--- config.mk ---
export PLATFORM = asap7
export DESIGN_NAME = rr_stream_arbiter
export DESIGN_NICKNAME = d
export VERILOG_FILES = /design/src/rtl/arb_pkg.sv /design/src/rtl/arb_out_stage.sv /design/src/rtl/rr_stream_arbiter.sv
export SDC_FILE = /design/constraint.sdc
export NUM_CORES = 1
export LEC_CHECK = 0
export BUFFER_PORTS_ARGS = -buffer_cell BUFx3_ASAP7_75t_R
export CAP_MARGIN = 10
export CORE_ASPECT_RATIO = 0.7
export CORE_UTILIZATION = 45
export CORNER = TC
export CTS_CLUSTER_DIAMETER = 50
export CTS_CLUSTER_SIZE = 8
export DETAILED_ROUTE_END_ITERATION = 7
export PLACE_DENSITY = 0.77
export RECOVER_POWER = 50
export SYNTH_ARGS = -nofsm -noshare
export SYNTH_HDL_FRONTEND = slang
export SYNTH_SLANG_ARGS = --single-unit
--- constraint.sdc ---
# times in ps, capacitances in fF
create_clock -name clk_i -period 300 [get_ports clk_i]
set_clock_uncertainty 15 [all_clocks]
set_input_delay 60 -clock clk_i [delete_from_list [all_inputs] [get_ports clk_i]]
set_output_delay 60 -clock clk_i [all_outputs]
set_load 5 [all_outputs]
--- src/rtl/arb_pkg.sv ---
// -----------------------------------------------------------------------------
// arb_pkg
// Shared types and helpers for the round-robin stream arbiter.
//   arb_state_e   : controller state (IDLE = no packet open, LOCKED = packet
//                   owned by one requester until its last beat).
//   calc_id_width : width of a requester index, never less than one bit.
// -----------------------------------------------------------------------------
package arb_pkg;

    typedef enum logic [0:0] {
        IDLE   = 1'b0,
        LOCKED = 1'b1
    } arb_state_e;

    // Smallest w >= 1 with 2**w >= num_req, for num_req in 1..16.
    function automatic int calc_id_width(input int num_req);
        int w;
        w = 1;
        for (int i = 1; i < 5; i++) begin
            if (int'(32'd1 << i) < num_req) begin
                w = i + 1;
            end
        end
        return w;
    endfunction

endpackage

--- src/rtl/arb_out_stage.sv ---
// -----------------------------------------------------------------------------
// arb_out_stage
// Single-entry elastic register. Accepts a new word whenever it is empty or
// the downstream side is consuming the current word, so it sustains one word
// per cycle. Contents only change on an accepted input word.
//   clk_i, reset_i      : clock, asynchronous active-high reset
//   in_valid_i/in_ready_o/in_data_i    : upstream handshake and payload
//   out_valid_o/out_ready_i/out_data_o : downstream handshake and payload
// -----------------------------------------------------------------------------
module arb_out_stage #(
    parameter int Width = 8
) (
    input  logic             clk_i,
    input  logic             reset_i,
    input  logic             in_valid_i,
    output logic             in_ready_o,
    input  logic [Width-1:0] in_data_i,
    output logic             out_valid_o,
    output logic [Width-1:0] out_data_o,
    input  logic             out_ready_i
);

    logic             valid_q;
    logic [Width-1:0] data_q;

    // in_ready_o never depends on in_valid_i, so no combinational loop upstream.
    assign in_ready_o  = ~valid_q | out_ready_i;
    assign out_valid_o = valid_q;
    assign out_data_o  = data_q;

    // Occupancy flag and payload register; payload loads only on a transfer.
    always_ff @(posedge clk_i or posedge reset_i) begin
        if (reset_i) begin
            valid_q <= 1'b0;
            data_q  <= {Width{1'b0}};
        end else if (in_ready_o) begin
            valid_q <= in_valid_i;
            if (in_valid_i) begin
                data_q <= in_data_i;
            end
        end
    end

endmodule

--- src/rtl/rr_stream_arbiter.sv ---
// -----------------------------------------------------------------------------
// rr_stream_arbiter
// Packet-aware round-robin arbiter merging NumReq valid/ready streams into one.
// A multi-beat packet locks the grant to its owner until the beat with last
// set; single-beat packets and packet ends advance the round-robin pointer.
// Output beats pass through a one-entry register stage (latency 1 cycle).
//   clk_i, reset_i         : clock, asynchronous active-high reset
//   data_i/valid_i/last_i  : per-requester payload, beat valid, end-of-packet
//   ready_o                : per-requester beat accept (at most one bit high)
//   valid_o/data_o/last_o  : merged output beat
//   id_o                   : index of the requester that sourced the beat
//   ready_i                : downstream accept
// -----------------------------------------------------------------------------
module rr_stream_arbiter
    import arb_pkg::*;
#(
    parameter  int NumReq    = 4,
    parameter  int DataWidth = 8,
    localparam int IdWidth   = calc_id_width(NumReq)
) (
    input  logic                             clk_i,
    input  logic                             reset_i,
    input  logic [NumReq-1:0][DataWidth-1:0] data_i,
    input  logic [NumReq-1:0]                valid_i,
    input  logic [NumReq-1:0]                last_i,
    output logic [NumReq-1:0]                ready_o,
    output logic                             valid_o,
    output logic [DataWidth-1:0]             data_o,
    output logic                             last_o,
    output logic [IdWidth-1:0]               id_o,
    input  logic                             ready_i
);

    localparam int StageWidth = DataWidth + 1 + IdWidth;

    arb_state_e             state_q;
    logic [IdWidth-1:0]     ptr_q;
    logic [IdWidth-1:0]     owner_q;

    logic [NumReq-1:0]      hi_req_s;
    logic [IdWidth-1:0]     hi_idx_s;
    logic [IdWidth-1:0]     lo_idx_s;
    logic [IdWidth-1:0]     grant_s;
    logic                   grant_en_s;
    logic                   stage_ready_s;
    logic                   xfer_s;
    logic [DataWidth-1:0]   sel_data_s;
    logic                   sel_last_s;
    logic [StageWidth-1:0]  stage_in_s;
    logic [StageWidth-1:0]  stage_out_s;

    function automatic logic [IdWidth-1:0] wrap_inc(input logic [IdWidth-1:0] idx);
        return (idx == IdWidth'(NumReq - 1)) ? {IdWidth{1'b0}} : idx + 1'b1;
    endfunction

    // Round-robin search: the lowest valid index at or above ptr_q wins,
    // otherwise wrap to the lowest valid index overall.
    always_comb begin
        hi_req_s = {NumReq{1'b0}};
        hi_idx_s = {IdWidth{1'b0}};
        lo_idx_s = {IdWidth{1'b0}};
        for (int i = NumReq - 1; i >= 0; i--) begin
            hi_req_s[i] = valid_i[i] & (IdWidth'(i) >= ptr_q);
            lo_idx_s    = valid_i[i]  ? IdWidth'(i) : lo_idx_s;
            hi_idx_s    = hi_req_s[i] ? IdWidth'(i) : hi_idx_s;
        end
    end

    // Grant selection: an open packet holds the grant on its owner even while
    // the owner has no beat ready, so no other requester can slip in.
    always_comb begin
        if (state_q == LOCKED) begin
            grant_s    = owner_q;
            grant_en_s = 1'b1;
        end else begin
            grant_s    = (|hi_req_s) ? hi_idx_s : lo_idx_s;
            grant_en_s = |valid_i;
        end
    end

    // One-hot ready toward the granted requester and payload mux.
    always_comb begin
        ready_o    = {NumReq{1'b0}};
        sel_data_s = {DataWidth{1'b0}};
        sel_last_s = 1'b0;
        for (int i = 0; i < NumReq; i++) begin
            ready_o[i] = grant_en_s & stage_ready_s & ~reset_i & (grant_s == IdWidth'(i));
            sel_data_s = (grant_s == IdWidth'(i)) ? data_i[i] : sel_data_s;
            sel_last_s = (grant_s == IdWidth'(i)) ? last_i[i] : sel_last_s;
        end
        xfer_s = |(ready_o & valid_i);
    end

    // Packet lock controller and round-robin pointer.
    always_ff @(posedge clk_i or posedge reset_i) begin
        if (reset_i) begin
            state_q <= IDLE;
            ptr_q   <= {IdWidth{1'b0}};
            owner_q <= {IdWidth{1'b0}};
        end else if (xfer_s) begin
            case (state_q)
                IDLE: begin
                    if (sel_last_s) begin
                        ptr_q <= wrap_inc(grant_s);
                    end else begin
                        state_q <= LOCKED;
                        owner_q <= grant_s;
                    end
                end
                LOCKED: begin
                    if (sel_last_s) begin
                        state_q <= IDLE;
                        ptr_q   <= wrap_inc(owner_q);
                    end
                end
                default: begin
                    state_q <= IDLE;
                end
            endcase
        end
    end

    assign stage_in_s = {sel_data_s, sel_last_s, grant_s};

    arb_out_stage #(
        .Width (StageWidth)
    ) u_out_stage (
        .clk_i       (clk_i),
        .reset_i     (reset_i),
        .in_valid_i  (xfer_s),
        .in_ready_o  (stage_ready_s),
        .in_data_i   (stage_in_s),
        .out_valid_o (valid_o),
        .out_data_o  (stage_out_s),
        .out_ready_i (ready_i)
    );

    assign {data_o, last_o, id_o} = stage_out_s;

endmodule

==> results of run 1 <==
-- power by group --
part           internal, W  switching (W)  total [W]
logic             0.000329       0.000275   0.000604
clock network    0.0000243      0.0000227  0.0000469
registers         0.000115      0.0000212   0.000137
-- synthesized netlist by cell type (4+ instances only) --
master and n:
OA211x2 11, OA21x2 9, INVx1 16, NAND2x1 7
AO21x2 7, AO21x1 13, AO221x1 10, OAI21x1 8
AND2x2 24, DFFASRHQNx1 17, BUFx2 4
-- flip-flops by register name, summed over array words and instances, names as in the netlist --
name                     flops
owner_q                      2
ptr_q                        2
state_q                      1
u_out_stage.out_data_o      11
u_out_stage.out_valid_o      1
-- metrics by stage --
stage	hold WS [ps]	worst slack, ps
floorplan	40.0	-37.8
global placement	43.0	-45.2
detailed placement	42.5	-45.8
CTS	15.9	-78.5
global route	13.3	-87.5
finish	16.2	-79.4
-- path summary, 6_finish.rpt --
kind | from | end | slack, ps | cells past startpoint
min in group asynchronous | reset_i | u_out_stage.out_data_o[9] | 28 | 3
setup reg to reg | state_q | ptr_q[1] | -73 | 10
hold reg to reg | u_out_stage.out_data_o[2] | u_out_stage.out_data_o[2] | 40 | 1
setup / recovery | state_q | ready_o[0] | -79 | 7
max in group asynchronous | reset_i | ptr_q[0] | 217 | 3
hold / removal | ready_i | u_out_stage.out_valid_o | 16 | 3
-- worst min-delay path, cell delays in order --
cell	delay [ps]
BUFx2	13
BUFx3	16
OAI21x1	8
-- cells in the final DEF, fill, tap and decap left out, drive strengths merged --
cell,instances
AO221,10
OA211,11
AO32,1
AND2,25
OA21,9
OR5,1
AND5,1
OR2,3
AND3,3
NOR2,3
NAND2,9
TIEHI,17
XNOR2,1
BUF,107
AO21,20
AOI22,2
AO22,2
DFFASRHQN,17
OAI21,8
INV,19
-- final cells by class --
type,count,area (sq um)
Clock buffer,4,0.423
Fill cell,243,10.6
Inverter,18,0.889
Multi-Input combinational cell,109,12.1
Sequential cell,17,6.44
Tap cell,40,1.17
Tie cell,17,0.744
Timing Repair Buffer,103,9.52
Timing Repair inverter,1,0.0875
-- cells by family after synthesis --
kind of cell	synth area share, %
AO/OA/AOI/OAI	36.7
AND/OR/NAND/NOR	20.8
buffers and inverters	8.27
flip-flops	33.2
XOR/XNOR	0.827
other	0.226
-- routing by layer --
layer / routed length, um / part of all wire (%) / vias to the layer above / global-route usage (%)
M7: 0 / 0 / - / 0
M4: 75 / 15 / 38 / 3.84
M6: 0 / 0 / 0 / 0
M1: - / - / 755 / -
M3: 221 / 44 / 176 / 15.1
M5: 26 / 5.1 / 0 / 2.77
M2: 184 / 36 / 954 / 19.3
-- repair_timing --
action / CTS / global route
setup endpoints to repair: 21 / 21
hold endpoints to repair: 1 / 0
gates resized for setup: 20 / 5
cloned: 2 / 0
pin swaps: 13 / 6
setup buffers: 17 / 1
hold buffers: 1 / 0
==> results.py, run 1 <==
metrics = {
    "placed_design": {
        "placed_cell_area_sq_um": 27.9,
        "portBuffers": 58,
        "gp_congestion": 0.505,
        "dp_cells": 284,
        "dp_hpwl_um": 384,
    },
    "sta": {
        "slew_viol_final": 0,
        "setup_viol": 21,
        "finalCriticalPeriod_ps": 379,
        "final_hold_viol_count": 0,
        "rsz0062_at_grt": "yes",
        "clock.fmax_mhz": 2640,
        "tightest_slew_ps": 74.8,
        "min_period_over_period_pct": 126,
        "fin_tns_setup_ps": -1403,
        "timing.final.ws_setup_ps": -79.4,
        "slew_headroom_pct": 76.6,
    },
    "critical_path": {
        "slowest_stage": "DFFASRHQNx1",
        "cp_max_fo": 4,
        "crit_buf_inv": 3,
        "crit_chain": "BUFx3, AND5x2, AOI22x1, BUFx3, AND2x4, AND2x4, BUFx6f",
        "path_class": "reg -> out",
        "cp_top_family": "flip-flops",
        "cpPeakStageDelay_ps": 81,
        "cp.arrival_ps": 304,
        "crit_required_ps": 225,
        "crit_path_end_kind": "output port",
        "start_kind": "flip-flop",
    },
    "routing": {
        "viasPerCell": 6.22,
        "drtAntennaViolNets": 0,
        "vias": 1923,
        "drtIter0Drc": 73,
        "drt_wl_total_um": 507,
        "wire_per_inst_um": 1.64,
        "drc": 0,
        "firstDrtPassIters": 4,
    },
    "power_and_ir_drop": {
        "p_leak_nw": 28.6,
        "power_density_nw_per_um2": 25100,
        "finalPower_w": 0.000788,
        "ir_drop_mv": 7.98,
    },
    "global_route": {
        "grt_usage_pct": 8.32,
        "grt_start_max_net_pins": 19,
        "grt_pass1_wl_um": 791,
        "overflow": 0,
        "grt_pass1_vias": 1798,
    },
    "floorplanning": {
        "die_w_um": 9.85,
        "start_util_pct": 46.2,
        "placementRows": 20,
        "dieArea_sq_um": 73.8,
        "ios": 59,
        "die_y_um": 7.49,
        "core_region_area_sq_um": 42.0,
    },
    "synthesis": {
        "synth_flop_cell": "DFFASRHQNx1",
        "synth_warnings": 1,
        "synthTopCellsByArea": "DFFASRHQNx1 (33%), AND2x2 (11%), AO221x1 (7.5%)",
        "synth_top_cell_area_share_pct": 33.2,
        "syn_area_sq_um": 19.4,
        "ys_types": 26,
        "yosys_register_bits": 17,
        "syn_avg_cell_area_sq_um": 0.128,
        "async_flop_share_pct": 100,
        "synth_area_leader_cell": "DFFASRHQNx1",
        "synthCells": 152,
        "yosysSeqAreaShare_pct": 33.2,
    },
    "cts": {
        "clock_sinks": 17,
        "clock_path_buffers": 2,
        "insertion_delay_ps": 46,
        "clock-root-buffer": "BUFx2",
        "htreeDepth": 1,
        "cts_tree": "done",
        "path_clk_slew_ps": 33,
        "numCtsBuffers": 3,
    },
    "finish": {
        "utilization_pct": 74.8,
        "area_growth_pct": 61.9,
        "fin_cells": 309,
        "design_area_sq_um": 31.4,
        "n_antenna_cell": 0,
        "fin_nets": 313,
        "drive_above_1_share_pct": 64.3,
    },
    "job": {
        "cap_violations": 0,
    },
    "status": {
        "outcome": "complete, but fails checks",
        "violations": "negative setup slack",
    },
    "min_path": {
        "min-delay-path-class": "in -> reg",
    },
}
(Power assumes the default switching activity.)
==> inputs of run 2 (changes only) <==
--- a/config.mk
+++ b/config.mk
@@ -8,12 +8,12 @@
 export BUFFER_PORTS_ARGS = -buffer_cell BUFx3_ASAP7_75t_R
 export CAP_MARGIN = 10
 export CORE_ASPECT_RATIO = 0.7
-export CORE_UTILIZATION = 45
+export CORE_UTILIZATION = 54
 export CORNER = TC
 export CTS_CLUSTER_DIAMETER = 50
 export CTS_CLUSTER_SIZE = 8
 export DETAILED_ROUTE_END_ITERATION = 7
-export PLACE_DENSITY = 0.77
+export PLACE_DENSITY = 0.87
 export RECOVER_POWER = 50
 export SYNTH_ARGS = -nofsm -noshare
 export SYNTH_HDL_FRONTEND = slang
==> constraint.sdc (replaced) <==
# times in ps, capacitances in fF
create_clock -name clk_i -period 465 [get_ports clk_i]
set_clock_uncertainty 15 [all_clocks]
set_input_delay 93 -clock clk_i [delete_from_list [all_inputs] [get_ports clk_i]]
set_output_delay 93 -clock clk_i [all_outputs]
set_load 5 [all_outputs]
==> run 2 against run 1 <==
  * The run now ends clean
  * Setup slack better by 98 ps
  * Power is 48% lower
  * Sequential cell count stayed put
  * Critical endpoint is now ready_o[3]
  * Wire length decreased by 6.9%
==> results.py, run 2 (same netlist as run 1, synthesis figures left out) <==
metrics = {
    "critical_path": {
        "cpPeakStageDelay_ps": 88,
        "cp_max_fo": 13,
        "start_kind": "flip-flop",
        "crit_path_end_kind": "output port",
        "crit_chain": "OAI21x1, AND5x1, AOI22x1, NAND2x2, AND2x2, BUFx3",
        "path_class": "reg -> out",
        "cp.arrival_ps": 338,
        "slowest_stage": "DFFASRHQNx1",
        "r2r_setup_slack_ps": 64,
        "crit_required_ps": 357,
    },
    "sta": {
        "slew_headroom_pct": 69.1,
        "clock.fmax_mhz": 2240,
        "finalCriticalPeriod_ps": 446,
        "holdWs_ps": 36.1,
        "fin_tns_setup_ps": 0,
        "min_period_over_period_pct": 96.0,
        "rsz0062_at_grt": "no",
        "setup_viol": 0,
        "tightest_slew_ps": 98.9,
        "slew_viol_final": 0,
        "final_hold_viol_count": 0,
    },
    "cts": {
        "cts_setup_buffers": 0,
        "cts_tree": "done",
        "numCtsBuffers": 3,
        "clock_path_buffers": 2,
        "htreeDepth": 1,
        "path_clk_slew_ps": 31,
        "clock-root-buffer": "BUFx2",
        "insertion_delay_ps": 45,
        "clock_sinks": 17,
    },
    "routing": {
        "wire_per_inst_um": 1.81,
        "drtAntennaViolNets": 0,
        "drc": 0,
        "drt_wl_total_um": 472,
        "vias": 1770,
        "firstDrtPassIters": 4,
        "drtIter0Drc": 42,
        "viasPerCell": 6.78,
    },
    "global_route": {
        "grt_usage_pct": 9.07,
        "grt_pass1_wl_um": 758,
        "overflow": 0,
        "grt_pass1_vias": 1674,
        "grt_start_max_net_pins": 20,
    },
    "finish": {
        "drive_above_1_share_pct": 55.6,
        "fin_nets": 269,
        "area_growth_pct": 34.5,
        "final_common_cell": "BUFx3",
        "most-common-layout-cells": "BUFx3 (53), AND2x2 (24), DFFASRHQNx1 (17), TIEHIx1 (17), INVx1 (16)",
        "largest_register_ff_count": 11,
        "n_antenna_cell": 0,
    },
    "power_and_ir_drop": {
        "switching_share_pct": 44.2,
        "p_comb_share_pct": 70.6,
        "power_frac_clock_pct": 7.2,
        "internal_power_w": 0.000228,
        "ir_drop_mv": 3.74,
        "p_leak_nw": 20.2,
        "p_seq_share_pct": 22.2,
        "power_density_nw_per_um2": 15700,
        "p_sw_w": 0.000181,
    },
    "status": {
        "outcome": "finished, final reports clean",
    },
    "floorplanning": {
        "ios": 59,
        "start_util_pct": 56.0,
        "core_region_area_sq_um": 34.6,
        "die_y_um": 7.01,
        "die_w_um": 9.16,
        "dieArea_sq_um": 64.3,
        "placementRows": 18,
    },
    "placed_design": {
        "dp_hpwl_um": 389,
        "portBuffers": 58,
        "gp_congestion": 0.558,
    },
    "min_path": {
        "min-delay-path-class": "in -> reg",
    },
    "job": {
        "cap_violations": 0,
    },
}
==> run 2: critical path, delay by kind of cell, from the launching register on <==
family,cells,cell delay [ps]
buf+inv,1,22
simple gates,3,114
compound gates,2,66
flops,1,88
==> run 2: cell type report <==
| type | count | area [sq um] |
|---|---|---|
| clock buffer | 4 | 0.423 |
| fill | 195 | 8.56 |
| inverter | 18 | 0.846 |
| multi-input combinational | 108 | 11.4 |
| sequential | 17 | 6.44 |
| tap | 36 | 1.05 |
| tie | 17 | 0.744 |
| timing repair buffer | 61 | 5.22 |
==> run 2: power by group through the flow <==
stage          combinational (W)  clock (W)  sequential (W)
6_report                0.000289  0.0000295       0.0000907
5_1_grt                 0.000300  0.0000311       0.0000922
4_1_cts                 0.000290  0.0000298       0.0000907
3_5_place_dp            0.000290          0       0.0000920
3_3_place_gp            0.000286          0       0.0000916
2_1_floorplan           0.000246          0       0.0000901
==> run 2: through the flow <==
| step | instance area [sq um] | util [%] | worst slack (ps) | std cells | power [W] |
|---|---|---|---|---|---|
| 2_1_floorplan | 20.1 | - | 98.4 | 168 | 0.000336 |
| 3_3_place_gp | 25.7 | 74.2 | 51.8 | 257 | 0.000377 |
| 3_5_place_dp | 25.7 | 74.2 | 45.1 | 257 | 0.000382 |
| 4_1_cts | 26.1 | 75.5 | 8.42 | 261 | 0.000411 |
| 5_1_grt | 26.1 | 75.3 | 6.09 | 261 | 0.000423 |
| 6_report | 26.1 | 75.3 | 18.7 | 261 | 0.000409 |
==> run 2: repair_timing <==
item                                    CTS  global route
hold buffers                              0             0
endpoints found under the setup margin    0             2
gates resized for setup                   0             1
==> run 2: routing by layer <==
layer  share of wire [%]  track usage [%]  wire length [um]
M4                    12             3.49                56
M6                     0                0                 0
M2                    34             19.8               162
M5                   6.6             3.40                31
M3                    47             17.8               222
M7                     0                0                 0
==> run 2: worst paths after layout <==
check / from / endpoint / cells past startpoint
max in group asynchronous: reset_i / u_out_stage.out_data_o[4] / 3
max: ptr_q[1] / ready_o[3] / 6
min reg2reg: u_out_stage.out_data_o[2] / u_out_stage.out_data_o[2] / 1
min in group asynchronous: reset_i / u_out_stage.out_data_o[1] / 3
min: ready_i / u_out_stage.out_valid_o / 2
max reg2reg: ptr_q[1] / ptr_q[0] / 9
==> inputs of run 3 (changes only) <==
--- a/config.mk
+++ b/config.mk
@@ -5,16 +5,18 @@
 export SDC_FILE = /design/constraint.sdc
 export NUM_CORES = 1
 export LEC_CHECK = 0
+export ABC_AREA = 1
 export BUFFER_PORTS_ARGS = -buffer_cell BUFx3_ASAP7_75t_R
 export CAP_MARGIN = 10
 export CORE_ASPECT_RATIO = 0.7
-export CORE_UTILIZATION = 54
+export CORE_UTILIZATION = 56
 export CORNER = TC
 export CTS_CLUSTER_DIAMETER = 50
 export CTS_CLUSTER_SIZE = 8
 export DETAILED_ROUTE_END_ITERATION = 7
 export PLACE_DENSITY = 0.87
 export RECOVER_POWER = 50
+export SKIP_LAST_GASP = 1
 export SYNTH_ARGS = -nofsm -noshare
 export SYNTH_HDL_FRONTEND = slang
 export SYNTH_SLANG_ARGS = --single-unit
==> constraint.sdc (replaced) <==
# times in ps, capacitances in fF
create_clock -name clk_i -period 550 [get_ports clk_i]
set_clock_uncertainty 15 [all_clocks]
set_input_delay 110 -clock clk_i [delete_from_list [all_inputs] [get_ports clk_i]]
set_output_delay 110 -clock clk_i [all_outputs]
set_load 5 [all_outputs]
==> run 3 against run 2 <==
  * Sequential cell count stayed put
  * Global-route usage down 0.48 points
  * Synthesized cell count grew 16%
  * Area after synthesis increased by 19%
  * Setup slack better by 68 ps
  * Die area rose by 11%
  * Design area rose by 14%
  * Power shrank 9.5%
  * Core utilization is 0.55 points higher
  * Clock power decreased by 15%
  * Sequential power fell by 16%
  * Register-to-register slack better by 55 ps
==> results.py, run 3 <==
metrics = {
    "synthesis": {
        "synthCells": 177,
        "synth_flop_cell": "DFFASRHQNx1",
        "synthTopCellsByArea": "DFFASRHQNx1 (28%), OAI21x1 (10%), NOR2x1 (7.6%)",
        "ys_types": 26,
        "synth_area_leader_cell": "DFFASRHQNx1",
        "syn_area_sq_um": 23.0,
        "synth_warnings": 1,
        "async_flop_share_pct": 100,
        "yosysSeqAreaShare_pct": 28.0,
        "yosys-top-cells-count": "INVx1 (37), NOR2x1 (20), OAI21x1 (20)",
        "syn_avg_cell_area_sq_um": 0.130,
        "yosys_register_bits": 17,
        "synth.most_common_cell": "INVx1",
        "synth_top_cell_area_share_pct": 28.0,
    },
    "cts": {
        "cts_tree": "done",
        "path_clk_slew_ps": 30,
        "numCtsBuffers": 3,
        "cts_hold_buf": 0,
        "clock_path_buffers": 2,
        "clock-root-buffer": "BUFx2",
        "insertion_delay_ps": 45,
        "clock_sinks": 17,
        "htreeDepth": 1,
        "cts_setup_buffers": 0,
        "cts_resized": 0,
    },
    "routing": {
        "viasPerCell": 5.98,
        "wire_per_inst_um": 1.57,
        "drc": 0,
        "drtIter0Drc": 28,
        "wl_m3_um": 188,
        "firstDrtPassIters": 3,
        "drt_wl_total_um": 454,
        "drtAntennaViolNets": 0,
        "wl_m4_um": 62,
        "vias": 1733,
        "m2Wirelength_um": 167,
    },
    "critical_path": {
        "cp_max_fo": 9,
        "crit_path_end_kind": "output port",
        "crit_required_ps": 425,
        "rr_worst_depth": 10,
        "path_class": "reg -> out",
        "r2r-start": "state_q",
        "cp.arrival_ps": 338,
        "r2r_setup_slack_ps": 118,
        "r2r_end": "u_out_stage.out_data_o[6]",
        "start_kind": "flip-flop",
    },
    "power_and_ir_drop": {
        "p_sw_w": 0.000203,
        "power_frac_clock_pct": 6.7,
        "power_density_nw_per_um2": 12500,
        "ir_drop_mv": 4.34,
        "switching_share_pct": 54.8,
        "p_comb_share_pct": 72.6,
        "p_seq_share_pct": 20.6,
        "internal_power_w": 0.000168,
        "p_leak_nw": 20.9,
    },
    "min_path": {
        "holdPathStages": 1,
        "min-delay-path-class": "reg -> reg",
        "min_from": "u_out_stage.out_data_o[9]",
        "holdPathEnd": "u_out_stage.out_data_o[9]",
    },
    "finish": {
        "largest_register_ff_count": 11,
        "drive_above_1_share_pct": 35.3,
        "n_antenna_cell": 0,
        "fin_nets": 296,
        "area_growth_pct": 28.9,
        "final_common_cell": "BUFx3",
        "most-common-layout-cells": "BUFx3 (50), INVx1 (37), OAI21x1 (20), NOR2x1 (20)",
    },
    "sta": {
        "slew_viol_final": 0,
        "final_hold_viol_count": 0,
        "slew_headroom_pct": 52.9,
        "clock.fmax_mhz": 2160,
        "tightest_slew_ps": 151,
        "rsz0062_at_grt": "no",
        "fin_tns_setup_ps": 0,
        "timing.final.ws_setup_ps": 87.2,
        "finalCriticalPeriod_ps": 463,
        "min_period_over_period_pct": 84.1,
        "setup_viol": 0,
    },
    "floorplanning": {
        "die_w_um": 9.66,
        "die_y_um": 7.36,
        "start_util_pct": 58.9,
        "placementRows": 19,
        "core_region_area_sq_um": 39.1,
        "ios": 59,
        "dieArea_sq_um": 71.1,
    },
    "global_route": {
        "overflow": 0,
        "grt_pass1_vias": 1735,
        "grt_usage_pct": 8.59,
        "grt_start_max_net_pins": 25,
        "grt_pass1_wl_um": 750,
    },
    "placed_design": {
        "portBuffers": 58,
        "dp_hpwl_um": 401,
        "dp_slack_ps": 83.3,
        "gp_congestion": 0.519,
    },
    "status": {
        "outcome": "finished, final reports clean",
    },
    "job": {
        "cap_violations": 0,
    },
}
[run 3: cell type report]
class | count | area [sq um]
sequential | 17 | 6.44
tap | 38 | 1.11
clock buffer | 4 | 0.423
inverter | 39 | 1.75
multi-input combinational | 116 | 14.1
timing repair buffer | 59 | 5.03
fill | 210 | 9.43
tie | 17 | 0.744
[run 3: stage by stage]
step	std cells	power [W]	utilization (%)	hold slack [ps]	instance area, sq um
final	290	0.000371	75.8	39.8	29.6
after floorplan	193	0.000311	-	39.7	23.7
after global placement	286	0.000349	75.1	41.5	29.3
after global routing	290	0.000384	75.8	41.2	29.6
after detailed placement	286	0.000351	75.1	41.8	29.3
after CTS	290	0.000375	76.2	40.1	29.8
[run 3: critical path, stage by stage (launching register included)]
cell         delay (ps)
DFFASRHQNx1          86
OAI21x1              43
AOI21x1              17
OAI21x1              29
NOR2x2               44
NAND3x2              33
INVx1                13
BUFx3                25
[run 3: power by group through the flow]
stage	Clock (W)	Combinational (W)	Sequential [W]
global route	0.0000263	0.000280	0.0000773
finish	0.0000250	0.000269	0.0000764
CTS	0.0000251	0.000273	0.0000765
global placement	0	0.000272	0.0000776
floorplan	0	0.000236	0.0000758
detailed placement	0	0.000273	0.0000777
[run 3: layer usage]
| metal | track usage, % | up-vias | share of wire, % |
|---|---|---|---|
| M1 | - | 701 | - |
| M7 | 0 | - | 0 |
| M3 | 14.8 | 129 | 41 |
| M6 | 0 | 0 | 0 |
| M5 | 5.15 | 0 | 7.7 |
| M4 | 3.63 | 35 | 14 |
| M2 | 19.1 | 868 | 37 |
[run 3: cells by family (layout without fill, tap and decap cells)]
| logic type | after synthesis | after routing | share of synthesized area, % |
|---|---|---|---|
| AOI/OAI and AO/OA | 53 | 53 | 27.9 |
| buffers and inverters | 43 | 102 | 10.3 |
| and+or+nand+nor | 63 | 63 | 33.5 |
| DFF | 17 | 17 | 28.0 |
| other | 1 | 17 | 0.190 |
[run 3: worst max path at each step]
stage	start	to	slack (ps)	cells past startpoint
4_1_cts	ptr_q[1]	ready_o[0]	87	7
3_3_place_gp	valid_i[3]	u_out_stage.out_data_o[1]	87	10
5_1_grt	ptr_q[1]	ready_o[0]	72	7
2_1_floorplan	valid_i[0]	ready_o[0]	147	6
3_5_place_dp	valid_i[3]	u_out_stage.out_data_o[8]	83	11
6_report	ptr_q[1]	ready_o[0]	87	7
